`src/rtl/frogger_input_pkg.sv`:
```
// Shared definitions for the frogger push-button input path.
//
// Contents:
//   key_state_e        - per-key debounce/repeat FSM states
//   KEY_DEBOUNCE_*     - debounce lengths for the board clock and for simulation
//   KEY_REPEAT_*       - auto-repeat periods for the board clock and for simulation
//   cnt_width()        - counter width able to hold 0..limit, never narrower than 1 bit
package frogger_input_pkg;

    typedef enum logic [1:0] {
        IDLE,
        ARMING,
        HELD,
        RELEASING
    } key_state_e;

    // Board defaults assume a 50 MHz clock: 5 ms debounce, 200 ms repeat.
    localparam int unsigned KEY_DEBOUNCE_BOARD = 250000;
    localparam int unsigned KEY_DEBOUNCE_SIM   = 4;
    localparam int unsigned KEY_REPEAT_BOARD   = 10000000;
    localparam int unsigned KEY_REPEAT_SIM     = 8;

    // $clog2(limit+1) is 0 for limit==0, so clamp to a 1-bit counter.
    function automatic int unsigned cnt_width(input int unsigned limit);
        int unsigned w;
        w = $clog2(limit + 1);
        return (w < 1) ? 1 : w;
    endfunction

endpackage

```
`src/rtl/key_event_counter.sv`:
```
// Small up-counter with clear, load-one and enable controls plus a terminal-count flag.
// Used for both the debounce run length and the auto-repeat period.
//
// Ports:
//   clk       in   system clock
//   reset     in   asynchronous active-low reset, clears the count
//   clear     in   count <= 0 (highest priority)
//   start     in   count <= 1 (the sample that triggered it already counts)
//   enable    in   count <= count + 1
//   terminal  out  count == LIMIT-1; held low when LIMIT == 0
module key_event_counter #(
    parameter int unsigned WIDTH = 3,
    parameter int unsigned LIMIT = 4
) (
    input  logic clk,
    input  logic reset,
    input  logic clear,
    input  logic start,
    input  logic enable,
    output logic terminal
);

    localparam logic [WIDTH-1:0] LAST = (LIMIT > 0) ? WIDTH'(LIMIT - 1) : '0;

    logic [WIDTH-1:0] count_q;
    logic [WIDTH-1:0] count_d;

    always_comb begin
        count_d = count_q;
        if (clear) begin
            count_d = '0;
        end else if (start) begin
            count_d = WIDTH'(1);
        end else if (enable) begin
            count_d = count_q + WIDTH'(1);
        end
    end

    always_ff @(posedge clk or negedge reset) begin
        if (!reset) begin
            count_q <= '0;
        end else begin
            count_q <= count_d;
        end
    end

    // The FSM never enables past LAST, so the counter cannot wrap.
    assign terminal = (LIMIT > 0) && (count_q == LAST);

endmodule

```
`src/rtl/key_pulse_gen.sv`:
```
// Debounces one synchronized push-button level and turns each accepted press into a
// single-cycle move strobe, optionally repeating the strobe while the key stays held.
// One instance per direction key, between the input synchronizers and the frog logic.
//
// Parameters:
//   DEBOUNCE_CYCLES  consecutive equal samples to accept a press or release (>= 2)
//   REPEAT_CYCLES    cycles between auto-repeat strobes while held; 0 disables repeat
//
// Ports:
//   clk       in   system clock
//   reset     in   asynchronous active-low reset
//   key_sync  in   synchronized key level, 1 = pressed
//   pulse     out  registered one-cycle move strobe
//   held      out  registered debounced key level
module key_pulse_gen
    import frogger_input_pkg::*;
#(
    parameter int unsigned DEBOUNCE_CYCLES = KEY_DEBOUNCE_SIM,
    parameter int unsigned REPEAT_CYCLES   = 0
) (
    input  logic clk,
    input  logic reset,
    input  logic key_sync,
    output logic pulse,
    output logic held
);

    localparam int unsigned CNT_W = cnt_width(DEBOUNCE_CYCLES);
    localparam int unsigned RPT_W = cnt_width(REPEAT_CYCLES);

    key_state_e state_q;
    key_state_e state_d;
    logic       pulse_d;
    logic       held_d;

    logic cnt_clear;
    logic cnt_start;
    logic cnt_en;
    logic cnt_term;
    logic rpt_clear;
    logic rpt_en;
    logic rpt_term;

    key_event_counter #(
        .WIDTH (CNT_W),
        .LIMIT (DEBOUNCE_CYCLES)
    ) u_debounce (
        .clk      (clk),
        .reset    (reset),
        .clear    (cnt_clear),
        .start    (cnt_start),
        .enable   (cnt_en),
        .terminal (cnt_term)
    );

    key_event_counter #(
        .WIDTH (RPT_W),
        .LIMIT (REPEAT_CYCLES)
    ) u_repeat (
        .clk      (clk),
        .reset    (reset),
        .clear    (rpt_clear),
        .start    (1'b0),
        .enable   (rpt_en),
        .terminal (rpt_term)
    );

    // Next-state decode; also steers both counters so they move on the same edge.
    always_comb begin
        state_d   = state_q;
        pulse_d   = 1'b0;
        held_d    = held;
        cnt_clear = 1'b0;
        cnt_start = 1'b0;
        cnt_en    = 1'b0;
        rpt_clear = 1'b0;
        rpt_en    = 1'b0;

        unique case (state_q)
            IDLE: begin
                if (key_sync) begin
                    state_d   = ARMING;
                    cnt_start = 1'b1;
                end
            end

            ARMING: begin
                if (!key_sync) begin
                    state_d   = IDLE;
                    cnt_clear = 1'b1;
                end else if (cnt_term) begin
                    state_d   = HELD;
                    pulse_d   = 1'b1;
                    held_d    = 1'b1;
                    rpt_clear = 1'b1;
                end else begin
                    cnt_en = 1'b1;
                end
            end

            HELD: begin
                if (!key_sync) begin
                    state_d   = RELEASING;
                    cnt_start = 1'b1;
                end else if (REPEAT_CYCLES > 0) begin
                    if (rpt_term) begin
                        pulse_d   = 1'b1;
                        rpt_clear = 1'b1;
                    end else begin
                        rpt_en = 1'b1;
                    end
                end
            end

            RELEASING: begin
                // A bounce back high resumes HELD with the repeat phase untouched.
                if (key_sync) begin
                    state_d = HELD;
                end else if (cnt_term) begin
                    state_d = IDLE;
                    held_d  = 1'b0;
                end else begin
                    cnt_en = 1'b1;
                end
            end

            default: begin
                state_d = IDLE;
                held_d  = 1'b0;
            end
        endcase
    end

    always_ff @(posedge clk or negedge reset) begin
        if (!reset) begin
            state_q <= IDLE;
            pulse   <= 1'b0;
            held    <= 1'b0;
        end else begin
            state_q <= state_d;
            pulse   <= pulse_d;
            held    <= held_d;
        end
    end

    // held mirrors the debounced level carried by the state encoding.
    held_tracks_state: assert property (
        @(posedge clk) disable iff (!reset)
        held == (state_q inside {HELD, RELEASING})
    );

    // Back-to-back strobes are only possible with a one-cycle repeat period.
    no_double_pulse: assert property (
        @(posedge clk) disable iff (!reset)
        (REPEAT_CYCLES != 1 && pulse) |=> !pulse
    );

endmodule

```
`config.mk`:
```
export PLATFORM = asap7
export DESIGN_NAME = key_pulse_gen
export DESIGN_NICKNAME = d
export VERILOG_FILES = /design/src/rtl/frogger_input_pkg.sv /design/src/rtl/key_event_counter.sv /design/src/rtl/key_pulse_gen.sv
export SDC_FILE = /design/constraint.sdc
export NUM_CORES = 1
export LEC_CHECK = 0
export ABC_AREA = 0
export BUFFER_PORTS_ARGS = -buffer_cell BUFx2_ASAP7_75t_R
export CAP_MARGIN = 20
export CORE_AREA = 1 1 5.1 5.3
export CORNER = WC
export CTS_CLUSTER_SIZE = 12
export DETAILED_ROUTE_END_ITERATION = 8
export DIE_AREA = 0 0 6.1 6.3
export PLACE_DENSITY = 0.55
export SLEW_MARGIN = 20
export SYNTH_ARGS = -nofsm -noshare
export SYNTH_HDL_FRONTEND = slang
export SYNTH_HIERARCHICAL = 1
export SYNTH_MINIMUM_KEEP_SIZE = 0
export SYNTH_SLANG_ARGS = --single-unit
```
`constraint.sdc`:
```
# times in ps, capacitances in fF
create_clock -name clk -period 515 [get_ports clk]
set_clock_uncertainty 20 [all_clocks]
set_input_delay 103 -clock clk [delete_from_list [all_inputs] [get_ports clk]]
set_output_delay 103 -clock clk [all_outputs]
set_load 1 [all_outputs]
```
==> results of run 1 <==
[Yosys cell counts]
cell	instances	area [µm²]
DFFASRHQNx1	7	2.65
OA21x2	2	0.204
OR2x2	1	0.0875
AND2x2	3	0.262
NOR2x1	1	0.0875
OR4x1	2	0.204
AO21x1	3	0.262
TIEHIx1	2	0.0875
INVx1	4	0.175
AND3x2	2	0.204
AND3x1	2	0.175
INVx2	4	0.233
AND4x2	1	0.117
XNOR2x1	1	0.175
NAND2x1	1	0.0875
AOI21x1	2	0.233
AOI211x1	1	0.175
XNOR2x2	1	0.160
[registers in the layout, indices dropped and copies added (netlist names)]
register and flops:
state_q 2, held 1, pulse 1, u_debounce/count_q 3
[final cells by class]
| cell class | instances | share of cell area (%) |
|---|---|---|
| Clock buffer | 4 | 4.02 |
| Sequential cell | 7 | 36.5 |
| Tie cell | 7 | 4.22 |
| Tap cell | 30 | 12.0 |
| Multi-Input combinational cell | 23 | 33.5 |
| Timing Repair Buffer | 4 | 4.02 |
| Inverter | 8 | 5.62 |
[power groups by stage]
stage	clock [µW]	combinational, µW	sequential, µW
CTS	10.9	27.1	22.5
floorplan	0	24.4	22.0
finish	10.7	26.9	22.4
global route	11.4	28.5	22.9
detailed placement	0	26.9	22.8
global placement	0	26.8	22.7
[how the worst max path moves through the flow]
stage                                from                     to  slack [ps]  cells after the start
finish              u_debounce/count_q[0]  u_debounce/count_q[2]         108                      7
global route        u_debounce/count_q[0]  u_debounce/count_q[2]          96                      7
CTS                 u_debounce/count_q[0]  u_debounce/count_q[2]         108                      7
detailed placement  u_debounce/count_q[0]  u_debounce/count_q[2]         106                      7
global placement    u_debounce/count_q[0]  u_debounce/count_q[2]         104                      7
floorplan           u_debounce/count_q[0]  u_debounce/count_q[2]         121                      7
[metal layers]
| layer | track usage [%] | vias up |
|---|---|---|
| M7 | 0 | - |
| M2 | 5.99 | 201 |
| M3 | 5.61 | 11 |
| M1 | - | 146 |
| M6 | 0 | 0 |
| M4 | 1.72 | 6 |
| M5 | 2.29 | 0 |
[through the flow]
| stage | util (%) | hold WS (ps) |
|---|---|---|
| after floorplan | - | 54.8 |
| after global placement | 42.5 | 85.1 |
| after detailed placement | 42.5 | 85.0 |
| after CTS | 44.3 | 24.4 |
| after global routing | 44.3 | 22.4 |
| final | 44.3 | 24.6 |
[logic make-up (layout without fill, tap and decap cells)]
kind of cell              count (synthesis)  in the layout
DFF                                       7              7
other                                     2              7
AOI/OAI and AO/OA                         8              8
xor gates and xnor gates                  2              2
buffers and inverters                     8             16
and+or+nand+nor                          13             13
==> run summary, run 1 <==
The power density of the placed cells is 8270 nW/µm². The internal portion of the total power is 37.6 µW. For the part of the total power dissipated in sequential elements, the log shows 37.4%.

Area fraction in compound gates after synthesis: 15.7%. The insertion delay to the later sink of the worst-skew pair was 54 ps; the internal reg-to-reg setup slack was 108 ps. The number of failing hold endpoints at the final stage came out at 0. In this design, the stage delay of the slowest critical-path cell is 106 ps. The adder-cell area share of the yosys netlist works out to 0%.

The clock period minus final worst setup slack is 407 ps. In this run the tool buffered the top-level ports with 4 buffer cells. TritonCTS built the clock tree. The tools report the kind of start point of the critical path as a flip-flop. In the final layout, the share of cells above drive strength 1 is 41.5%. For the largest vdd supply drop, the log shows 1380 µV. The critical path goes through NOR2x1 > AND2x2 > INVx2 > AND3x2 > INVx2 > OR4x1 > AOI21x1. In this run the post-CTS setup repair buffer count came out at 0. The detailed router put a total of 31 µm of wire on M2. Of the total synthesized cell area, the portion taken by AND, OR, NAND and NOR gates is 21.9%.

The run gives 414 ps as the data arrival time of the critical path. In the routed design, unresolved DRC markers number 0. In this run the static leakage power is 0.0638 µW.

Commonest non-fill, non-tap cell in the layout: BUFx2. The share of synthesized area occupied by flip-flops and latches came out at 47.5%. The destination of the worst register-to-register timing path is u_debounce/count_q[2].

The tools report the non-filler instance count after layout as 83. The kind of critical path was flip-flop to flip-flop. For the effective utilization at floorplan, the log shows 34.0%.

The run gives 38.4 µm² as the overall die area. The core region area was 16.4 µm². The violation count after the first detailed-routing iteration is 0, and the number of hold-repair buffers added at the cts stage is 0. Once layout is done, the placed cells without fillers occupy 7.26 µm². In this design, the critical path's most frequently occurring cell is INVx2. Once detail routing completed, the nets flagged for antenna violations numbered 0. In the detailed route, the total length drawn on M4 is 5 µm.

The first-pass GRT wire length was 143 µm. The dominant delay contributor by cell family on the critical path was simple AND/OR/NAND/NOR gates. Counting along the longest clock path gives a buffer depth of 2. Total buffers and inverters traversed by the critical path: 2. Along the worst path, the maximum fanout reaches 5. The top cell types in the final layout, fill and taps aside, are BUFx2 (8), DFFASRHQNx1 (7), TIEHIx1 (7). Overall power consumption after layout is estimated at 60.0 µW. The tools report the total via count in the routed design as 364.

In the global route stage, overall resource usage came out at 3.14%. After the last flow step, the layout net total stands at 57. Setup repair after global routing left no endpoint under its margin. Clock-pin slew was measured on the worst setup and hold paths at 23 ps. STA classifies the critical path endpoint as a flip-flop. The first-pass iteration count of the detailed router came out at 1. In this run, CTS created clock tree buffers numbering 3.

A synthesized cell averages 0.140 µm². Measured in cells, the most critical reg-to-reg path has a length of 7. The run gives 33 as the number of warning messages in the yosys log. The number of different library cells in the post-synthesis netlist was 18; the area used by multi-input combinational logic was 2.43 µm². The cell count after synthesis came out at 40. In the routed layout, each cell is associated on average with a via count of 4.39.

Timing analysis after detailed placement gives a worst setup slack of 106 ps. Fill cells in the final layout number 89. The worst hold path belongs to the class primary input to async pin. In this run, the clock network consumes 17.8% of the power.

The wire-length estimate of the detail-placed layout is 67.3 µm. The mapped netlist covers 5.58 µm². Clock tree synthesis found a total of 7 sinks.

Dividing the detail-routed wire length by the instance count gives 0.988 µm. Summed over all failing endpoints, the final setup total negative slack is 0 ps. The area growth from synthesis to layout was 30.0%; the cell area after placement was 6.97 µm². The critical-path cell with the highest stage delay was DFFASRHQNx1.

For the pin with the worst max-slew slack, the measured transition is 95.2 ps. The pin count of the biggest net entering global routing was 8. Pin placement for this block handled 5 I/O pins. The final setup violation count is 0. The run finished with clean final reports. Final worst-path cycle share: 79.0%. The number of antenna diodes in the final layout is 0.

The run gives 1 as the depth of the CTS H-tree. Per report_power, the combinational group accounts for 44.9% of the total. In the final layout, flip-flops and latches occupy 2.65 µm².

The run gives 79 as the cell total after placement. The logs give 42 µm for the routed length on M3 and 522 ps for the data required time at the worst endpoint. The synthesized design contains 7 register bits.

The aggregate global routing overflow was 0. The tools report the worst setup margin as 108 ps. The switching power share of the total is 37.2%, and the worst slew margin relative to its limit is 70.2%. The run gives 0 as the number of pins with negative max-slew slack in the final report. For this run, the top clock speed supported by timing is 2460 MHz. Once the clock tree was built, the resizer swapped 0 gates to a different size. The total wirelength of the detailed-routed design was 82 µm. The largest family of logic cells by synthesized area is simple AND/OR/NAND/NOR gates. The final RePlAce weighted congestion is 0.501. For this design the total switching power over the nets is 22.3 µW. The start of the worst register-to-register path is u_debounce/count_q[0]. The die height works out to 6.30 µm.

Uppermost layer routed: M5. From left edge to right edge, the die measures 6.10 µm. The number of global-route vias before repair is 370. The initialized floorplan defines 15 standard-cell rows.

Xor-xnor portion of the synthesized cell area: 6.01%. The cell sitting at the root of the clock tree is a BUFx2. For the total of max-cap violations, the log shows 0.
No activity file was read; power rests on OpenSTA's default activity.
==> inputs of run 2 (changes only) <==
PLACE_DENSITY = 0.57   (was 0.55)
clock period = 345 ps   (was 515 ps; I/O delays follow)
==> run 2 against run 1 <==
The flow now finishes with violations (negative setup slack); cell count is 17% higher; critical path depth stayed put; clock-buffer cell count stayed put; core utilization is 7.4 points higher; first-iteration DRC count stayed put; worst setup slack worse by 120 ps; combinational power is 130% higher; highest routed layer unchanged; non-clock buffer count is 14 higher; sequential cell count stayed put; clock power is 53% higher; final area is 17% higher.
==> run summary, run 2 (same netlist as run 1, synthesis figures left out) <==
The wire length per cell was 1.03 µm (+4.4%). The horizontal die dimension was 6.10 µm (unchanged); the number of buffers inserted during clock tree synthesis was 3 (unchanged). For the highest clock rate, the log shows 2820 MHz (+15%). For the pin count of the biggest net entering global routing, the log shows 8 (unchanged). The insertion delay to the later sink of the worst-skew pair was 56 ps (+2 ps); the sum of routed wire segments on M2 was 37 µm (+19%). The share of the core filled with cells came out at 51.6% (+7.4 points). The port buffer count is 4 (unchanged). The checks that failed: negative setup slack.

The non-filler instance count after layout came out at 97 (+17%). The cell total after placement was 89 (+13%). TritonCTS built the clock tree. The total number of clock tree sinks came out at 7 (unchanged).

The overall die area is 38.4 µm² (unchanged). The path class of the lowest-slack min-delay path is primary input to async pin. Setup repair after global routing could not meet its margin everywhere.

For the count of pins on the block boundary, the log shows 5 (unchanged). The total via count in the routed design was 448 (+23%); the total of max-cap violations was 0 (unchanged). The clock tree buffer depth is 2 (unchanged), and the number of flip-flops in the largest register is 3 (unchanged).

Compared with the post-synthesis result, the final layout area differs by 51.7%. Leaving out fill and tap cells, the most frequent cells in the layout are BUFx2 (21), DFFASRHQNx1 (7), TIEHIx1 (7). The logs give 76.1 µm (+13%) for the post-detailed-placement half-perimeter wirelength and 1 (+1) for the final setup violation count. The global routing usage summed across all routing layers was 4.01% (+0.87 points). The final worst-path cycle share is 103% (+24 points).

Total length of routed M4 wires: 8 µm (+60%). The flow ran to the end, but the final reports show violations. The number of failing hold endpoints at the final stage is 0 (unchanged), and the final RePlAce weighted congestion is 0.478 (-4.5%).

The logs give 0 (unchanged) for the total inserted antenna cells and 16.4 µm² (unchanged) for the core region area. The tools report the worst slew margin relative to its limit as 82.1% (+12 points). Number of placement rows: 15 (unchanged).

The data required time at the worst endpoint is 354 ps (-169 ps). The worst setup path is launched from a flip-flop. The tools report the largest vdd supply drop as 3520 µV (+160%). The final antenna-violating net count is 0 (unchanged), and the count of nets after finishing is 71 (+25%). In this run the critical register-to-register path is captured at u_debounce/count_q[2]. The aggregate global routing overflow is 0 (unchanged). STA classifies the critical path endpoint as a flip-flop.

The clock input transition at the sequential cells of the worst setup and hold paths is 25 ps (+2 ps), and the first-pass GRT wire length is 177 µm (+24%). The first-pass iteration count of the detailed router was 1 (unchanged). The post-route DRC violation count is 0 (unchanged). The share of post-route cells with drive strength above 1 was 53.7% (+12 points); the slew of the pin with the lowest slew margin was 57.2 ps (-38.0 ps). The pre-CTS setup slack is -12.9 ps (-119 ps).

Die height: 6.30 µm (unchanged). The run gives 100 µm (+22%) as the total wirelength of the detailed-routed design. The register bank with the most flops was u_debounce/count_q.

In the final layout, the registers with the most flip-flops are u_debounce/count_q (3), state_q (2). In this run the worst setup path terminates at u_debounce/count_q[2]. For the number of global-route vias before repair, the log shows 444 (+20%). The effective utilization at floorplan came out at 34.0% (unchanged). The critical path in this run is classified as flip-flop to flip-flop.

The internal reg-to-reg setup slack was -10 ps (-118 ps); the biggest fanout along the worst timing path was 3 (-2). In this run the clock root is driven by a BUFx2. The routed length on M3 was 49 µm (+17%).

The number of pins with negative max-slew slack in the final report was 0 (unchanged). The run gives 108 µW (+80%) as the post-route total power. The start of the worst register-to-register path is u_debounce/count_q[1].

For the static leakage power, the log shows 0.0855 µW (+34%). Worst-case reg-to-reg path depth: 7 (unchanged). The data arrival time of the critical path is 364 ps (-51 ps). The run gives 0 (unchanged) as the violation count after the first detailed-routing iteration. The launch point of the critical path is u_debounce/count_q[1].

The clock period minus final worst setup slack works out to 355 ps (-51.9 ps). The power density of the placed cells was 12,800 nW/µm² (+54%). The worst setup margin is -9.97 ps (-118 ps).

Leaving out fill and tap cells, the most frequent cell in the layout is BUFx2. For the depth of the CTS H-tree, the log shows 1 (unchanged). The via count normalized by instance count works out to 4.62 (+5.3%).
## run 2: cell count changes in the layout (fill, tap and decap cells not counted), sizes merged
cell / previous run / this run
BUF: 8 / 22
## run 2: where the power goes
group / total (µW) / switching [µW] / internal, µW
sequential: 30.7 / 4.87 / 25.9
combinational: 61.0 / 26.3 / 34.6
clock: 16.4 / 7.37 / 9.08
total: 108 / 38.6 / 69.5
## run 2: metrics by stage
step	TNS (ps)	area (µm²)	hold slack, ps
5_1_grt	-24.1	8.47	7.87
2_1_floorplan	-53.1	5.98	20.8
3_5_place_dp	-12.9	7.87	51.2
3_3_place_gp	-10.0	7.87	50.9
6_report	-9.97	8.47	11.8
4_1_cts	-10.5	8.38	9.90
## run 2: cell type report
type                            count  area (µm²)
Fill cell                          96        7.93
Sequential cell                     7        2.65
Tap cell                           30       0.875
Tie cell                            7       0.306
Timing Repair Buffer               18        1.33
Clock buffer                        4       0.292
Inverter                            8       0.423
Multi-Input combinational cell     23        2.60
## run 2: worst min path at each step
stage          cells past startpoint   from                    end  slack, ps
3_5_place_dp                       1  reset  u_debounce/count_q[1]         51
2_1_floorplan                      0  reset                   held         21
4_1_cts                            2  reset  u_debounce/count_q[1]         10
6_report                           2  reset  u_debounce/count_q[1]         12
3_3_place_gp                       1  reset  u_debounce/count_q[1]         51
5_1_grt                            2  reset  u_debounce/count_q[1]          8
## run 2: what timing repair did
item | in CTS | in global routing
setup endpoints to repair | 1 | 4
setup buffers | 2 | 2
hold buffers | 1 | 0
hold endpoints to repair | 7 | 0
pin swaps | 3 | 3
gates resized for setup | 0 | 1
## run 2: critical path: stages (launching register included)
cell and delay, ps:
DFFASRHQNx1 92, NOR2x1 32, AND2x4 38, INVx3 11, AND3x4 41, INVx2 13, OR4x1 58, AOI21x1 21
## run 2: layer usage
layer | share of wire (%) | up-vias | track usage (%)
M7 | 0 | - | 0
M6 | 0 | 0 | 0
M5 | 5.0 | 0 | 2.83
M4 | 8.0 | 6 | 2.87
M3 | 49 | 16 | 7.08
M2 | 37 | 252 | 7.27
M1 | - | 174 | -
==> inputs of run 3 (changes only) <==
PLACE_DENSITY = 0.58   (was 0.57)
SYNTH_HIERARCHICAL = not set   (was 1)
SYNTH_MINIMUM_KEEP_SIZE = not set   (was 0)
clock period = 350 ps   (was 345 ps; I/O delays follow)
==> run 3 against run 2 <==
Combinational power down 24%; area after synthesis is 7.8% higher; via count is 0.67% lower; clock power shrank 3%; non-clock buffer count decreased by 5; core utilization shrank 3.0 points; the flow now finishes without violations; cell count is 5.2% lower; highest routed layer unchanged; final area is 5.9% lower; maximum frequency is 8.8% higher; largest cell class unchanged; first-iteration DRC count grew 7.
==> run summary, run 3 <==
In the layout the commonest cells are BUFx2 (17), DFFASRHQNx1 (7), TIEHIx1 (7). The proportion of netlist area held by the largest area contributor works out to 44.1% (-3.5 points). The tools report the endpoint of the most critical setup path as u_debounce.count_q[1]. The die height was 6.30 µm (unchanged).

Ranked by total cell area, the synthesized netlist is headed by DFFASRHQNx1 (44%), AOI21x1 (5.8%), BUFx6f (4.8%), INVx1 (4.4%), OR3x1 (4.4%). Launch point of the critical path: state_q[1]. The slew of the pin with the lowest slew margin is 72.0 ps (+14.7 ps).

The startpoint identified for the worst register-to-register timing path is state_q[1]. Highest clock rate: 3060 MHz (+8.8%). The adder-cell area share of the yosys netlist was 0% (unchanged); the sum of negative setup slack was 0 ps (+9.97 ps). The clock tree buffer depth is 2 (unchanged).

The number of flip-flops in the largest register is 3 (unchanged), and the depth of the CTS H-tree is 1 (unchanged). The total number of clock tree sinks is 7 (unchanged), and the number of post-CTS setup repair buffers is 0 (-2). TritonCTS built the clock tree. Among all flip-flop cells after synthesis, the most frequent one is DFFASRHQNx1. The share of post-route cells with drive strength above 1 is 38.7% (-15 points). The first-pass GRT wire length was 169 µm (-4.5%). The tools report the final setup violation count as 0 (-1).

The first-pass iteration count of the detailed router was 2 (+1); the aggregate global routing overflow was 0 (unchanged). The mean instance size in the synthesized netlist is 0.140 µm² (+0.32%). Leaving out fill and tap cells, the most frequent cell in the layout is BUFx2.

Post-synthesis cell type with the largest combined area: DFFASRHQNx1. The logs give 0.0666 µW (-22%) for the static leakage power and 77.5% (-4.6 points) for the worst slew margin relative to its limit. Simple-gate portion of the synthesized area: 21.3% (-0.62 points). The final worst-path cycle share was 93.2% (-9.7 points). The core region area was 16.4 µm² (unchanged); the wire length per cell was 1.04 µm (+1.2%). For the total inserted antenna cells, the log shows 0 (unchanged). The tools report the number of placement rows as 15 (unchanged). The count of pins on the block boundary is 5 (unchanged), and the number of failing hold endpoints at the final stage is 0 (unchanged). The final RePlAce weighted congestion is 0.469 (-2.0%), and the insertion delay to the later sink of the worst-skew pair is 56 ps (about the same).

The run gives 20 (+2) as the number of different library cells in the post-synthesis netlist. The logs give 3460 µV (-1.5%) for the largest vdd supply drop and 66 (-7.0%) for the count of nets after finishing. The run gives 35 µm (-5.4%) as the sum of routed wire segments on M2. The xor-xnor portion of the synthesized cell area is 0% (-6.0 points), and the routed length on M3 is 46 µm (-6.1%). Via count normalized by instance count: 4.84 (+4.7%). The worst register-to-register path ends at u_debounce.count_q[1]. The worst setup margin is 23.7 ps (+33.7 ps), and the pin count of the biggest net entering global routing is 8 (unchanged). The tools report the final antenna-violating net count as 0 (unchanged). For the number of buffers inserted during clock tree synthesis, the log shows 3 (unchanged). The post-detailed-placement half-perimeter wirelength came out at 75.6 µm (-0.66%).

Setup repair after global routing left no endpoint under its margin. Clock tree root buffer cell: BUFx2. The port buffer count is 4 (unchanged), and the proportion of register bits with asynchronous set or reset after synthesis is 100% (unchanged). The run gives 330 ps (-33 ps) as the data arrival time of the critical path. The run gives 6.02 µm² (+7.8%) as the area of the mapped netlist.

Signal routing reaches up to M5. The horizontal die dimension works out to 6.10 µm (unchanged). The non-filler instance count after layout was 92 (-5.2%); the area fraction in compound gates after synthesis was 22.3% (+6.6 points). For the post-route DRC violation count, the log shows 0 (unchanged).

By instance count, the leading cell after synthesis is DFFASRHQNx1. The kind of start point of the critical path was a flip-flop. The gate count after technology mapping was 43 (+7.5%). The worst-case reg-to-reg path depth works out to 4 (-3).

The pre-CTS setup slack is 29.1 ps (+42.0 ps). The tools report the type of element capturing the critical path as a flip-flop. The commonest cells after synthesis are DFFASRHQNx1 (7), INVx1 (6), AOI21x1 (3), OR3x1 (3). The run gives 87 (-2.2%) as the cell total after placement. For the number of global-route vias before repair, the log shows 415 (-6.5%). The run finished with clean final reports. The critical path is of the flip-flop to flip-flop type. The total wirelength of the detailed-routed design is 96 µm (-4.0%), and the total length of routed M4 wires is 7 µm (-13%).

The flip-flop and latch count after synthesis was 7 (unchanged). The largest registers in the layout are u_debounce.count_q (3), state_q (2). By area, the combinational part of the netlist is dominated by compound AO/OA/AOI/OAI gates. The power density of the placed cells is 11,300 nW/µm² (-11%), and the global routing usage summed across all routing layers is 3.72% (-0.29 points).

The logs give 0 (unchanged) for the total of max-cap violations and 44.1% (-3.5 points) for the share of synthesized area occupied by flip-flops and latches. The violation count after the first detailed-routing iteration is 7 (+7). The clock period minus final worst setup slack was 326 ps (-28.7 ps); the overall die area was 38.4 µm² (unchanged). The number of warning messages in the yosys log is 1 (-97%). The area growth from synthesis to layout is 32.4%. The tools report the number of pins with negative max-slew slack in the final report as 0 (unchanged). The path class of the lowest-slack min-delay path is primary input to async pin. The logs give 445 (-0.67%) for the total via count in the routed design and 36.7% (+2.7 points) for the effective utilization at floorplan.

The clock input transition at the sequential cells of the worst setup and hold paths came out at 25 ps (about the same). Biggest fanout along the worst timing path: 4 (+1). The run gives 354 ps (about the same) as the data required time at the worst endpoint. The register bank with the most flops is u_debounce.count_q. The internal reg-to-reg setup slack is 24 ps (+34 ps).
-- run 3: power breakdown --
group / internal [µW] / switching [µW]
sequential: 23.2 / 4.80
clock: 8.94 / 6.96
combinational: 22.9 / 23.2
-- run 3: repair_timing --
| item | in CTS | in global routing |
|---|---|---|
| resized for setup | 0 | 0 |
| hold buffers | 1 | 0 |
| endpoints found under the hold margin | 7 | 0 |
-- run 3: stage by stage --
step	area [µm²]	hold WS, ps	power [µW]	util (%)
finish	7.98	11.3	90.1	48.6
global route	7.98	11.6	94.0	48.6
CTS	7.98	11.7	90.3	48.6
detailed placement	7.61	51.2	74.0	46.4
global placement	7.61	50.8	74.1	46.4
floorplan	6.30	21.8	68.5	-
-- run 3: cells by family after synthesis --
kind of cell	Yosys count
AND/OR/NAND/NOR	13
AO/OA/AOI/OAI	12
buffers and inverters	10
flip-flops	7
other	1
-- run 3: per-layer routing --
layer  GRT usage [%]  up-vias
M3              6.02       18
M1                 -      176
M2              7.97      245
M7                 0        -
M4              1.38        6
M5              3.26        0
M6                 0        0
-- run 3: cell type report --
| class | instances | area [µm²] |
|---|---|---|
| repair buffers | 13 | 0.948 |
| clock buffers | 4 | 0.292 |
| fillers | 88 | 8.43 |
| multi-input cells | 25 | 2.62 |
| inverters | 6 | 0.277 |
| well taps | 30 | 0.875 |
| flip-flops and latches | 7 | 2.65 |
| tie cells | 7 | 0.306 |
-- run 3: worst max-delay path: stages, from the launching register on --
cell	delay, ps
DFFASRHQNx1	115
INVx2	28
AND2x2	46
OR5x2	39
AND4x1	45
-- run 3: how the worst min path moves through the flow --
stage,from,end,depth (start not counted)
after floorplan,reset,held,0
after global placement,reset,u_debounce.count_q[2],1
after detailed placement,reset,u_debounce.count_q[2],1
after CTS,reset,held,2
after global routing,reset,pulse,2
final,reset,held,2
